### src/rtl/ingress_frame_writer.sv
// ingress_frame_writer
// Ingress side of one switch port: takes a framed symbol stream from the
// input link and writes it into this port's input FIFO. Every FIFO word is
// tagged with the 2-bit output-port code in bits [1:0]. The crossbar scheduler
// arbitrates on that code.
//
// Destination resolution uses a programmable 16-entry station table indexed
// by the header symbol's low nibble. Frames whose station maps to code 00 are
// swallowed and counted as drops. A header seen while a frame is still open
// aborts that frame (counted as an error). The header is then handled as a
// fresh header in the same cycle.
//
// Handshake: a beat moves when in_valid & in_ready are both high at a rising
// clk edge. in_ready may depend combinationally on fifo_full and on the
// header's table lookup. The producer must hold the beat stable until it is
// accepted. fifo_wrreq is combinational and is never asserted while fifo_full
// is high.
//
// The FSM state is exported on state_dbg (0 = IDLE, 1 = FWD, 2 = DROP).

module ingress_frame_writer #(
  parameter int SYM_W = 6,
  parameter int CNT_W = 16
) (
  input  logic               clk,
  input  logic               reset_n,
  input  logic               in_valid,
  output logic               in_ready,
  input  logic               in_sop,
  input  logic               in_eop,
  input  logic [SYM_W-1:0]   in_data,
  input  logic               fifo_full,
  output logic               fifo_wrreq,
  output logic [SYM_W+1:0]   fifo_data,
  input  logic               cfg_we,
  input  logic [3:0]         cfg_addr,
  input  logic [1:0]         cfg_code,
  output logic [CNT_W-1:0]   frames_fwd,
  output logic [CNT_W-1:0]   frames_drop,
  output logic [CNT_W-1:0]   frames_err,
  output logic [1:0]         state_dbg
);

  typedef enum logic [1:0] {
    S_IDLE = 2'd0,
    S_FWD  = 2'd1,
    S_DROP = 2'd2
  } state_t;

  state_t       state;
  logic [1:0]   code_q;
  logic [1:0]   code_tbl [16];
  logic [1:0]   lookup_code;
  logic         beat_acc;

  // Saturating increment: a statistics counter sticks at all-ones.
  function automatic logic [CNT_W-1:0] sat_inc(input logic [CNT_W-1:0] v);
    if (&v) return v;
    return v + {{(CNT_W-1){1'b0}}, 1'b1};
  endfunction

  assign state_dbg = state;
  assign beat_acc  = in_valid & in_ready;

  // Handshake and FIFO write path. A sop beat always goes through the table
  // lookup, whatever the state, because it opens a new frame. The table read
  // here sees the pre-write contents when cfg_we targets the same entry.
  always_comb begin
    lookup_code = code_tbl[in_data[3:0]];
    in_ready    = 1'b0;
    fifo_wrreq  = 1'b0;
    fifo_data   = {in_data, code_q};
    if (reset_n) begin
      if (in_sop) begin
        fifo_data = {in_data, lookup_code};
        if (lookup_code != 2'b00) begin
          in_ready   = !fifo_full;
          fifo_wrreq = in_valid & !fifo_full;
        end else begin
          in_ready = 1'b1;
        end
      end else if (state == S_FWD) begin
        in_ready   = !fifo_full;
        fifo_wrreq = in_valid & !fifo_full;
      end else begin
        // IDLE (stray non-sop beats) and DROP both sink beats silently.
        in_ready = 1'b1;
      end
    end
  end

  // Frame FSM, latched port code, station table and statistics counters.
  always_ff @(posedge clk) begin
    if (!reset_n) begin
      state       <= S_IDLE;
      code_q      <= 2'b00;
      frames_fwd  <= '0;
      frames_drop <= '0;
      frames_err  <= '0;
      for (int i = 0; i < 16; i++) code_tbl[i] <= 2'b00;
    end else begin
      if (cfg_we) code_tbl[cfg_addr] <= cfg_code;

      if (beat_acc) begin
        if (in_sop) begin
          // A header inside an open frame aborts that frame.
          if (state != S_IDLE) frames_err <= sat_inc(frames_err);
          code_q <= lookup_code;
          if (lookup_code != 2'b00) begin
            if (in_eop) begin
              state      <= S_IDLE;
              frames_fwd <= sat_inc(frames_fwd);
            end else begin
              state <= S_FWD;
            end
          end else begin
            if (in_eop) begin
              state       <= S_IDLE;
              frames_drop <= sat_inc(frames_drop);
            end else begin
              state <= S_DROP;
            end
          end
        end else begin
          case (state)
            S_FWD: begin
              if (in_eop) begin
                state      <= S_IDLE;
                frames_fwd <= sat_inc(frames_fwd);
              end
            end
            S_DROP: begin
              if (in_eop) begin
                state       <= S_IDLE;
                frames_drop <= sat_inc(frames_drop);
              end
            end
            default: begin
              // Non-sop beats outside a frame are discarded.
              state <= S_IDLE;
            end
          endcase
        end
      end
    end
  end

endmodule

### config.mk
export PLATFORM = asap7
export DESIGN_NAME = ingress_frame_writer
export DESIGN_NICKNAME = d
export VERILOG_FILES = /design/src/rtl/ingress_frame_writer.sv
export SDC_FILE = /design/constraint.sdc
export NUM_CORES = 1
export LEC_CHECK = 0
export BUFFER_PORTS_ARGS = -buffer_cell BUFx2_ASAP7_75t_R
export CAP_MARGIN = 20
export CORE_MARGIN = 1.5
export CORE_UTILIZATION = 40
export CORNER = TC
export CTS_CLUSTER_SIZE = 12
export DETAILED_ROUTE_END_ITERATION = 8
export GPL_TIMING_DRIVEN = 0
export HOLD_SLACK_MARGIN = 10.0
export PLACE_DENSITY = 0.61
export SETUP_SLACK_MARGIN = 15.0
export SLEW_MARGIN = 20
export SYNTH_ARGS = -nofsm -noshare
export SYNTH_HDL_FRONTEND = slang
export SYNTH_SLANG_ARGS = --single-unit
### constraint.sdc
# times in ps, capacitances in fF
create_clock -name clk -period 640 [get_ports clk]
set_input_delay 64 -clock clk [delete_from_list [all_inputs] [get_ports clk]]
set_output_delay 64 -clock clk [all_outputs]
set_load 2 [all_outputs]
# Yosys cells after proc, flatten, opt, wreduce, memory -nomap -nowiden

Memory sizes are Yosys's and may differ from the RTL's.
Index checks and enable logic that the tools add are counted.

$add $sub $neg: 3
Equal/unequal tests: 6
Mux-type cells: 65
Bitwise operators: 2
Reductions and logical operators: 15

Operators with widths:

| kind                                                  | number |
|---|---|
| two-way mux 16 bit                                    | 17 |
| adder 16 x 1 -> 16 bit, second input constant         | 3 |
| AND reduction 16 bit                                  | 3 |
| two-way mux 1 bit                                     | 39 |
| two-way mux 2 bit                                     | 8 |
| AND reduction 4 bit                                   | 3 |
| nonzero test 2 bit                                    | 4 |
| two-way mux 4 bit                                     | 1 |
| inequality test 2 bit, second input constant          | 2 |
| AND reduction 2 bit                                   | 2 |
| OR reduction 2 bit                                    | 2 |
| inequality test 3 x 1 -> 1 bit, second input constant | 1 |
| AND 1 bit                                             | 2 |
| == test 2 x 1 -> 1 bit, second input constant         | 1 |
| == test 2 bit, second input constant                  | 1 |
| inequality test 2 x 1 -> 1 bit, second input constant | 1 |
| logical NOT 1 bit                                     | 1 |

Register bits: 52
Memory bits (writable): 32
Bits of input ports: 19
Memories: 1

Memory list:

| memory   | depth | width | read ports | clocked after memory_dff | write ports | line | source |
|---|---|---|---|---|---|---|---|
| code_tbl | 16    | 2     | 1          | 0                        | 16          | 52   | `logic [1:0] code_tbl [16];` |

# Depth between registers and ports, before layout

Gate-level depths: netlist (run 1).
An unclocked memory read counts as a cell.

Word-level depth: 12
Gate-level depth with buffers: 10
Gate-level depth less buffers: 8

# Worst setup path after synthesis (run 1)

Ideal clock, no wire load.

Path kind: register -> register
From: reg frames_fwd[1]
To: reg frames_fwd[11]
Setup time: 20.2 ps
Data arrival time: 364.6 ps
Required time: 619.8 ps
Slack: 255.2 ps
Cell stages (with the launch flop): 10
Clock period less this slack: 384.8 ps
Cells stage by stage: DFFHQNx1 > OR5x1 > OR3x1 > OR2x2 > OR4x1 > NOR3x2 > AO21x2 > BUFx6f > OR3x1 > AND3x2

Longest elaborated chain between the ends: 11
Elaborated cells between the ends (all ways): 19

Ends and longest elaborated chain:

| item                                         | line     | source |
|---|---|---|
| start, declared                              | 38       | `output logic [CNT_W-1:0] frames_fwd,` |
| start signal, assigned                       | 112      | `frames_fwd <= sat_inc(frames_fwd);` |
| start signal, assigned                       | 129      | `frames_fwd <= sat_inc(frames_fwd);` |
| AND reduction 16 bit                         | 58       | `if (&v) return v;` |
| two-way mux 1 bit                            | 58       |  |
| two-way mux 1 bit                            | 110, 127 |  |
| two-way mux 1 bit, on equally long branches  | 125, 109 |  |
| two-way mux 1 bit                            | 105      | `if (in_sop) begin` |
| two-way mux 1 bit                            | 104      | `if (beat_acc) begin` |
| two-way mux 1 bit                            | 94       | `if (!reset_n) begin` |
| two-way mux 16 bit                           | 59       | `return v + {{(CNT_W-1){1'b0}}, 1'b1};` |
| two-way mux 16 bit, on equally long branches | 127, 110 |  |
| two-way mux 16 bit, on equally long branches | 125, 109 |  |
| two-way mux 16 bit (*)                       | 105      |  |

Every way passes the cells marked *; elsewhere a longest branch is shown, timed or not. The select of a mux whose other input is x is not followed.
A chain may end at the register's enable or synchronous reset.

# Final worst setup path (run 1)

From: in in_data[1]
To: out fifo_wrreq

Longest elaborated chain between the ends: 5

Ends and longest elaborated chain:

| item                | line | source |
|---|---|---|
| start, declared     | 31   | `input logic [SYM_W-1:0] in_data,` |
| memory (16 x 2 bit) | -    |  |
| nonzero test 2 bit  | 76   | `if (lookup_code != 2'b00) begin` |
| two-way mux 1 bit   | 76   |  |
| two-way mux 1 bit   | 74   | `if (in_sop) begin` |
| two-way mux 1 bit   | 73   | `if (reset_n) begin` |
| end, declared       | 33   | `output logic fifo_wrreq,` |

Every way passes these cells.

==> results of run 1 <==
[sequential cells by signal, indices dropped and copies added (netlist names)]
name and cells:
state_dbg 2, code_tbl 32, frames_drop 16, code_q 2, frames_fwd 16, frames_err 16
[cells in the final DEF, fill, tap and decap left out]
cell type and instances:
AOI21x1_ASAP7_75t_R 7, BUFx3_ASAP7_75t_R 1, OAI21x1_ASAP7_75t_R 25, AND2x2_ASAP7_75t_R 29, OR5x1_ASAP7_75t_R 5, AND3x2_ASAP7_75t_R 5, OR3x1_ASAP7_75t_R 33, AND3x1_ASAP7_75t_R 50
OA33x2_ASAP7_75t_R 4, OAI22x1_ASAP7_75t_R 1, OA21x2_ASAP7_75t_R 6, NOR3x2_ASAP7_75t_R 1, OA211x2_ASAP7_75t_R 37, BUFx4_ASAP7_75t_R 9, AO21x2_ASAP7_75t_R 1, NAND2x1_ASAP7_75t_R 40
INVx3_ASAP7_75t_R 1, AO32x1_ASAP7_75t_R 1, AO31x2_ASAP7_75t_R 1, BUFx2_ASAP7_75t_R 101, OR4x1_ASAP7_75t_R 13, AND5x1_ASAP7_75t_R 3, BUFx6f_ASAP7_75t_R 3, AND4x1_ASAP7_75t_R 9
INVx1_ASAP7_75t_R 100, AO21x1_ASAP7_75t_R 40, XNOR2x2_ASAP7_75t_R 11, AO211x2_ASAP7_75t_R 1, BUFx10_ASAP7_75t_R 1, DFFHQNx1_ASAP7_75t_R 84, AOI211x1_ASAP7_75t_R 1, BUFx4f_ASAP7_75t_R 2
NOR2x1_ASAP7_75t_R 13, OA31x2_ASAP7_75t_R 1, OR2x2_ASAP7_75t_R 13
[path summary, 6_finish.rpt]
path	start	endpoint	slack, ps	depth (start not counted)
max	in_data[1]	fifo_wrreq	218	11
max reg2reg	frames_fwd[1]$_SDFFE_PN0P_	frames_fwd[11]$_SDFFE_PN0P_	235	9
min reg2reg	frames_err[15]$_SDFFE_PN0P_	frames_err[15]$_SDFFE_PN0P_	58	1
min	cfg_code[0]	code_tbl[2][0]$_SDFFCE_PN0P_	31	2
[final cells by class]
cell class	count	area [um2]	share of cell area [%]
Sequential cell	84	24.5	32.1
Buffer	29	2.35	3.08
Inverter	100	4.37	5.74
Timing Repair Buffer	75	5.47	7.17
Multi-Input combinational cell	351	35.3	46.3
Clock inverter	1	0.0729	0.0957
Tap cell	94	2.74	3.60
Clock buffer	13	1.43	1.87
[critical path, cell delays in order]
cell and delay, ps:
BUFx2_ASAP7_75t_R 23, BUFx3_ASAP7_75t_R 37, NAND2x1_ASAP7_75t_R 12, OA211x2_ASAP7_75t_R 37, OA33x2_ASAP7_75t_R 44, NAND2x1_ASAP7_75t_R 25
AND2x2_ASAP7_75t_R 30, INVx1_ASAP7_75t_R 12, AO21x1_ASAP7_75t_R 25, AND2x2_ASAP7_75t_R 23, BUFx2_ASAP7_75t_R 21
[per-stage QoR]
| stage | setup WS [ps] | util (%) | cell area, um2 |
|---|---|---|---|
| 3_3_place_gp | 217 | 45.8 | 74.7 |
| 5_1_grt | 208 | 46.7 | 76.2 |
| 2_1_floorplan | 255 | - | 66.5 |
| 6_report | 218 | 46.7 | 76.2 |
| 3_5_place_dp | 215 | 45.8 | 74.7 |
| 4_1_cts | 219 | 46.7 | 76.2 |
[routing by layer]
metal	wire, um	GRT usage [%]
M4	104	1.67
M6	0	0
M3	710	14.2
M5	41	2.13
M7	0	0
M2	619	16.6
[kinds of logic (layout without fill, tap and decap cells)]
family	count (synthesis)	after routing	synth area share, %
and+or+nand+nor	214	214	29.4
AOI/OAI and AO/OA	126	126	21.0
xor gates and xnor gates	11	11	2.65
buffers and inverters	129	218	10.1
DFF	84	84	36.8
[where the power goes]
part	internal (uW)	total [uW]	switching [uW]	leakage [uW]
clock network	39.7	91.4	51.7	0.00180
logic	12.2	31.2	18.9	0.0533
registers	156	157	0.774	0.0184
==> reports/summary.md, run 1 <==
### Floorplan
* die boundary width: 15.9 um
* number of placed I/O pins: 79
* Std-Cell Rows: 47
* height of the chip: 15.9 um
* die area: 253 um2
* starting density of the core: 40.8%
* Core Box Area: 163 um2

### Outcome
* status: complete, no violations

### STA
* Setup TNS: 0 ps
* final worst-path cycle share: 66.0%
* worst-case hold slack: 30.6 ps
* top achievable clock speed: 2370 MHz
* shortest period the worst path allows: 422 ps
* measured slew at the worst slew-check pin: 82.1 ps
* total setup violations reported at the end of the flow: 0
* Final Hold Fails: 0
* RSZ-0062 raised after global routing: false
* Slew headroom: 74.3%
* final worst clock skew: 5.65 ps
* max-slew violation total from the final report: 0

### Global routing
* vias in the first global route: 4762
* Total GRT Usage: 7.13%
* total grt overflow: 0
* maximum number of pins on one net before global-route repair: 13
* first-pass GRT wire length: 2.30 mm

### Clock tree
* cts bufs inserted: 9
* clock root buffer: BUFx4_ASAP7_75t_R
* cells resized by post-CTS repair: 0
* clock transition at the registers of the reported paths: 25 ps
* H-tree lvl count: 3
* count of clock tree sinks: 84
* clock insertion delay at the later pin of the skew report: 66 ps
* clock tree from TritonCTS: built
* Max Buffers Root-to-Sink: 2
* Post-CTS Hold Buffers: 0
* Setup Fix Bufs, Post-CTS: 0

### Job
* number of maximum-capacitance violations: 0

### Yosys
* commonest cells in the synthesized netlist: 100 x INVx1_ASAP7_75t_R, 84 x DFFHQNx1_ASAP7_75t_R, 50 x AND3x1_ASAP7_75t_R
* Synth warnings: 1
* post-synthesis instance area: 66.5 um2
* most common flop cell mapped by yosys: DFFHQNx1_ASAP7_75t_R
* sequential element share of the synthesized area: 36.8%
* Cells after Synth: 564
* mean post-synth cell area: 0.118 um2
* biggest area consumer among synthesized cells: DFFHQNx1_ASAP7_75t_R
* Synth area leaders: DFFHQNx1_ASAP7_75t_R 37%, AND3x1_ASAP7_75t_R 6.6%, INVx1_ASAP7_75t_R 6.6%
* share of the synthesized area in the top cell type: 36.8%
* library cells used by synthesis: 31
* register bit total from synthesis: 84
* most used standard cell by instance count after synthesis: INVx1_ASAP7_75t_R
* async set-or-reset flop fraction in the synthesized netlist: 0%
* Syn Nets: 583

### Detailed routing
* detailed-route wire length: 1.48 mm
* wire length per cell: 1.97 um
* number of vias in the routed layout: 5209
* DRC viols: 0
* via density per instance: 6.97
* remaining number of nets flagged by the antenna check after routing: 0
* number of DRC markers in iteration 0: 169
* DRT Pass-1 Iters: 4

### Critical path
* CP Launch Type: input pin
* endpoint class of the critical path: output pin
* largest fanout of any net on the critical path: 10
* crit path kind: in2out
* required time of the worst setup path: 576 ps
* arrival time reported for the critical path endpoint: 358 ps

### Min path
* classification of the worst-slack hold path: in2reg

### Placed design
* total placed cells including tap cells: 733
* gp weighted congestion: 0.533
* PortBufs: 75
* post-detailed-placement half-perimeter wirelength: 1.13 mm

### Cells and area
* Antenna Cells: 0
* final cell count without fillers: 747
* synthesis-to-finish area growth: 14.6%
* filler cell count: 905
* layout cell share with drive strength beyond 1: 34.9%
* nets: 669

### Power
* total power after layout: 279 uW
* static leakage: 0.0735 uW
* Pwr Density: 3670 nW/um2
* Worst IR Drop VDD: 0.00103 V

(Power assumes the default switching activity.)
==> run 2: changes to the inputs <==
Clock period 640 ps to 417 ps, I/O delays scaled along.
==> reports/summary.md, run 2 (same netlist as run 1, synthesis figures left out) <==
### Clock tree
* clock tree from TritonCTS: built
* cts bufs inserted: 9
* count of clock tree sinks: 84
* H-tree lvl count: 3
* Max Buffers Root-to-Sink: 2
* clock transition at the registers of the reported paths: 25 ps
* clock insertion delay at the later pin of the skew report: 67 ps
* clock root buffer: BUFx4_ASAP7_75t_R

### Detailed routing
* via density per instance: 6.95
* remaining number of nets flagged by the antenna check after routing: 0
* number of DRC markers in iteration 0: 182
* DRC viols: 0
* detailed-route wire length: 1.48 mm
* wire length per cell: 1.96 um
* routed length on M3: 706 um
* wire length on M4: 115 um
* number of vias in the routed layout: 5236
* DRT Pass-1 Iters: 5
* wire length on M2: 613 um

### Cells and area
* nets: 675
* highest-count cells in the layout ignoring fill and taps: 103 x BUFx2_ASAP7_75t_R, 100 x INVx1_ASAP7_75t_R, 84 x DFFHQNx1_ASAP7_75t_R, 50 x AND3x1_ASAP7_75t_R, 40 x AO21x1_ASAP7_75t_R
* layout cell share with drive strength beyond 1: 35.8%
* Antenna Cells: 0
* most common cell after layout, fill and taps aside: BUFx2_ASAP7_75t_R
* utilization after layout: 47.1%
* most flop-heavy register: code_tbl
* synthesis-to-finish area growth: 15.5%
* max reg flops: 32
* filler cell count: 905

### Job
* number of maximum-capacitance violations: 0

### Critical path
* CP Launch Type: flip-flop
* crit path kind: reg2out
* required time of the worst setup path: 375 ps
* R2R cell count: 10
* worst-case register-to-register setup slack: 27 ps
* endpoint class of the critical path: output pin
* terminus of the critical flop-to-flop path: frames_fwd[11]$_SDFFE_PN0P_
* critical path startpoint: code_tbl[14][1]$_SDFFCE_PN0P_
* critical path capture point: fifo_wrreq
* largest fanout of any net on the critical path: 3
* critical register-to-register path startpoint: frames_fwd[0]$_SDFFE_PN0P_
* arrival time reported for the critical path endpoint: 351 ps

### Placed design
* post-detailed-placement half-perimeter wirelength: 1.13 mm
* gp weighted congestion: 0.533
* pre-CTS WS: 10.7 ps
* PortBufs: 75

### Global routing
* maximum number of pins on one net before global-route repair: 13
* total grt overflow: 0
* first-pass GRT wire length: 2.31 mm
* Total GRT Usage: 7.14%
* vias in the first global route: 4781

### Floorplan
* die area: 253 um2
* number of placed I/O pins: 79
* Core Box Area: 163 um2
* Std-Cell Rows: 47
* starting density of the core: 40.8%
* die boundary width: 15.9 um
* height of the chip: 15.9 um

### Min path
* classification of the worst-slack hold path: in2reg

### Power
* Worst IR Drop VDD: 0.00160 V
* static leakage: 0.0746 uW
* total power after layout: 430 uW
* Pwr Density: 5590 nW/um2

### STA
* Final Hold Fails: 0
* shortest period the worst path allows: 393 ps
* final worst-path cycle share: 94.2%
* max-slew violation total from the final report: 0
* RSZ-0062 raised after global routing: true
* Setup TNS: 0 ps
* total setup violations reported at the end of the flow: 0
* top achievable clock speed: 2550 MHz
* Slew headroom: 74.0%
* final worst clock skew: 5.87 ps
* worst-case hold slack: 21.3 ps
* post-route setup slack: 24.3 ps
* measured slew at the worst slew-check pin: 83.1 ps

### Outcome
* status: complete, no violations

[run 2: report_power, final]
group	internal [uW]	switching, uW
logic	19.2	29.4
registers	240	1.18
clock network	61.0	79.4
total	320	110
[run 2: layout make-up]
cell class | instances | area, um2 | share of cell area, %
well taps | 94 | 2.74 | 3.57
inverters | 100 | 4.37 | 5.69
flip-flops and latches | 84 | 24.5 | 31.9
multi-input cells | 351 | 35.4 | 46.1
plain buffers | 29 | 2.35 | 3.06
clock inverters | 1 | 0.0729 | 0.0949
repair buffers | 81 | 5.96 | 7.76
clock buffers | 13 | 1.43 | 1.86
[run 2: worst max-delay path, cell delays in order, from the launching register on]
cell                  delay [ps]
DFFHQNx1_ASAP7_75t_R          61
NAND2x1_ASAP7_75t_R           11
OA211x2_ASAP7_75t_R           37
OA33x2_ASAP7_75t_R            47
NAND2x2_ASAP7_75t_R           20
AND2x2_ASAP7_75t_R            27
INVx1_ASAP7_75t_R             12
AO21x1_ASAP7_75t_R            26
AND2x2_ASAP7_75t_R            23
BUFx2_ASAP7_75t_R             21
[run 2: what timing repair did]
item / in CTS / in global routing
setup buffers: 2 / 2
gates resized for setup: 0 / 2
gates cloned: 0 / 0
hold buffers: 2 / 0
hold endpoints to repair: 12 / 0
pin swaps: 1 / 3
setup endpoints to repair: 5 / 7
[run 2: worst min path at each step]
stage | start | to | slack, ps | cells past startpoint
global route | cfg_addr[0] | code_tbl[13][1]$_SDFFCE_PN0P_ | 20 | 3
global placement | frames_err[15]$_SDFFE_PN0P_ | frames_err[15]$_SDFFE_PN0P_ | 59 | 1
detailed placement | frames_err[15]$_SDFFE_PN0P_ | frames_err[15]$_SDFFE_PN0P_ | 59 | 1
floorplan | cfg_code[0] | code_tbl[0][0]$_SDFFCE_PN0P_ | 50 | 1
finish | cfg_addr[0] | code_tbl[13][1]$_SDFFCE_PN0P_ | 21 | 3
CTS | cfg_addr[0] | code_tbl[13][1]$_SDFFCE_PN0P_ | 19 | 3
[run 2: through the flow]
step / instances / cell area, um2
after floorplan: 564 / 66.5
after global placement: 733 / 74.7
after detailed placement: 733 / 74.7
after CTS: 751 / 76.5
after global routing: 753 / 76.8
final: 753 / 76.8
[run 2: metal layers]
metal	GRT usage [%]	vias up	share of wire, %
M6	0	0	0
M4	1.67	58	7.8
M5	2.13	0	2.8
M7	0	-	0
M3	14.3	298	48
M1	-	2086	-
M2	16.6	2794	42
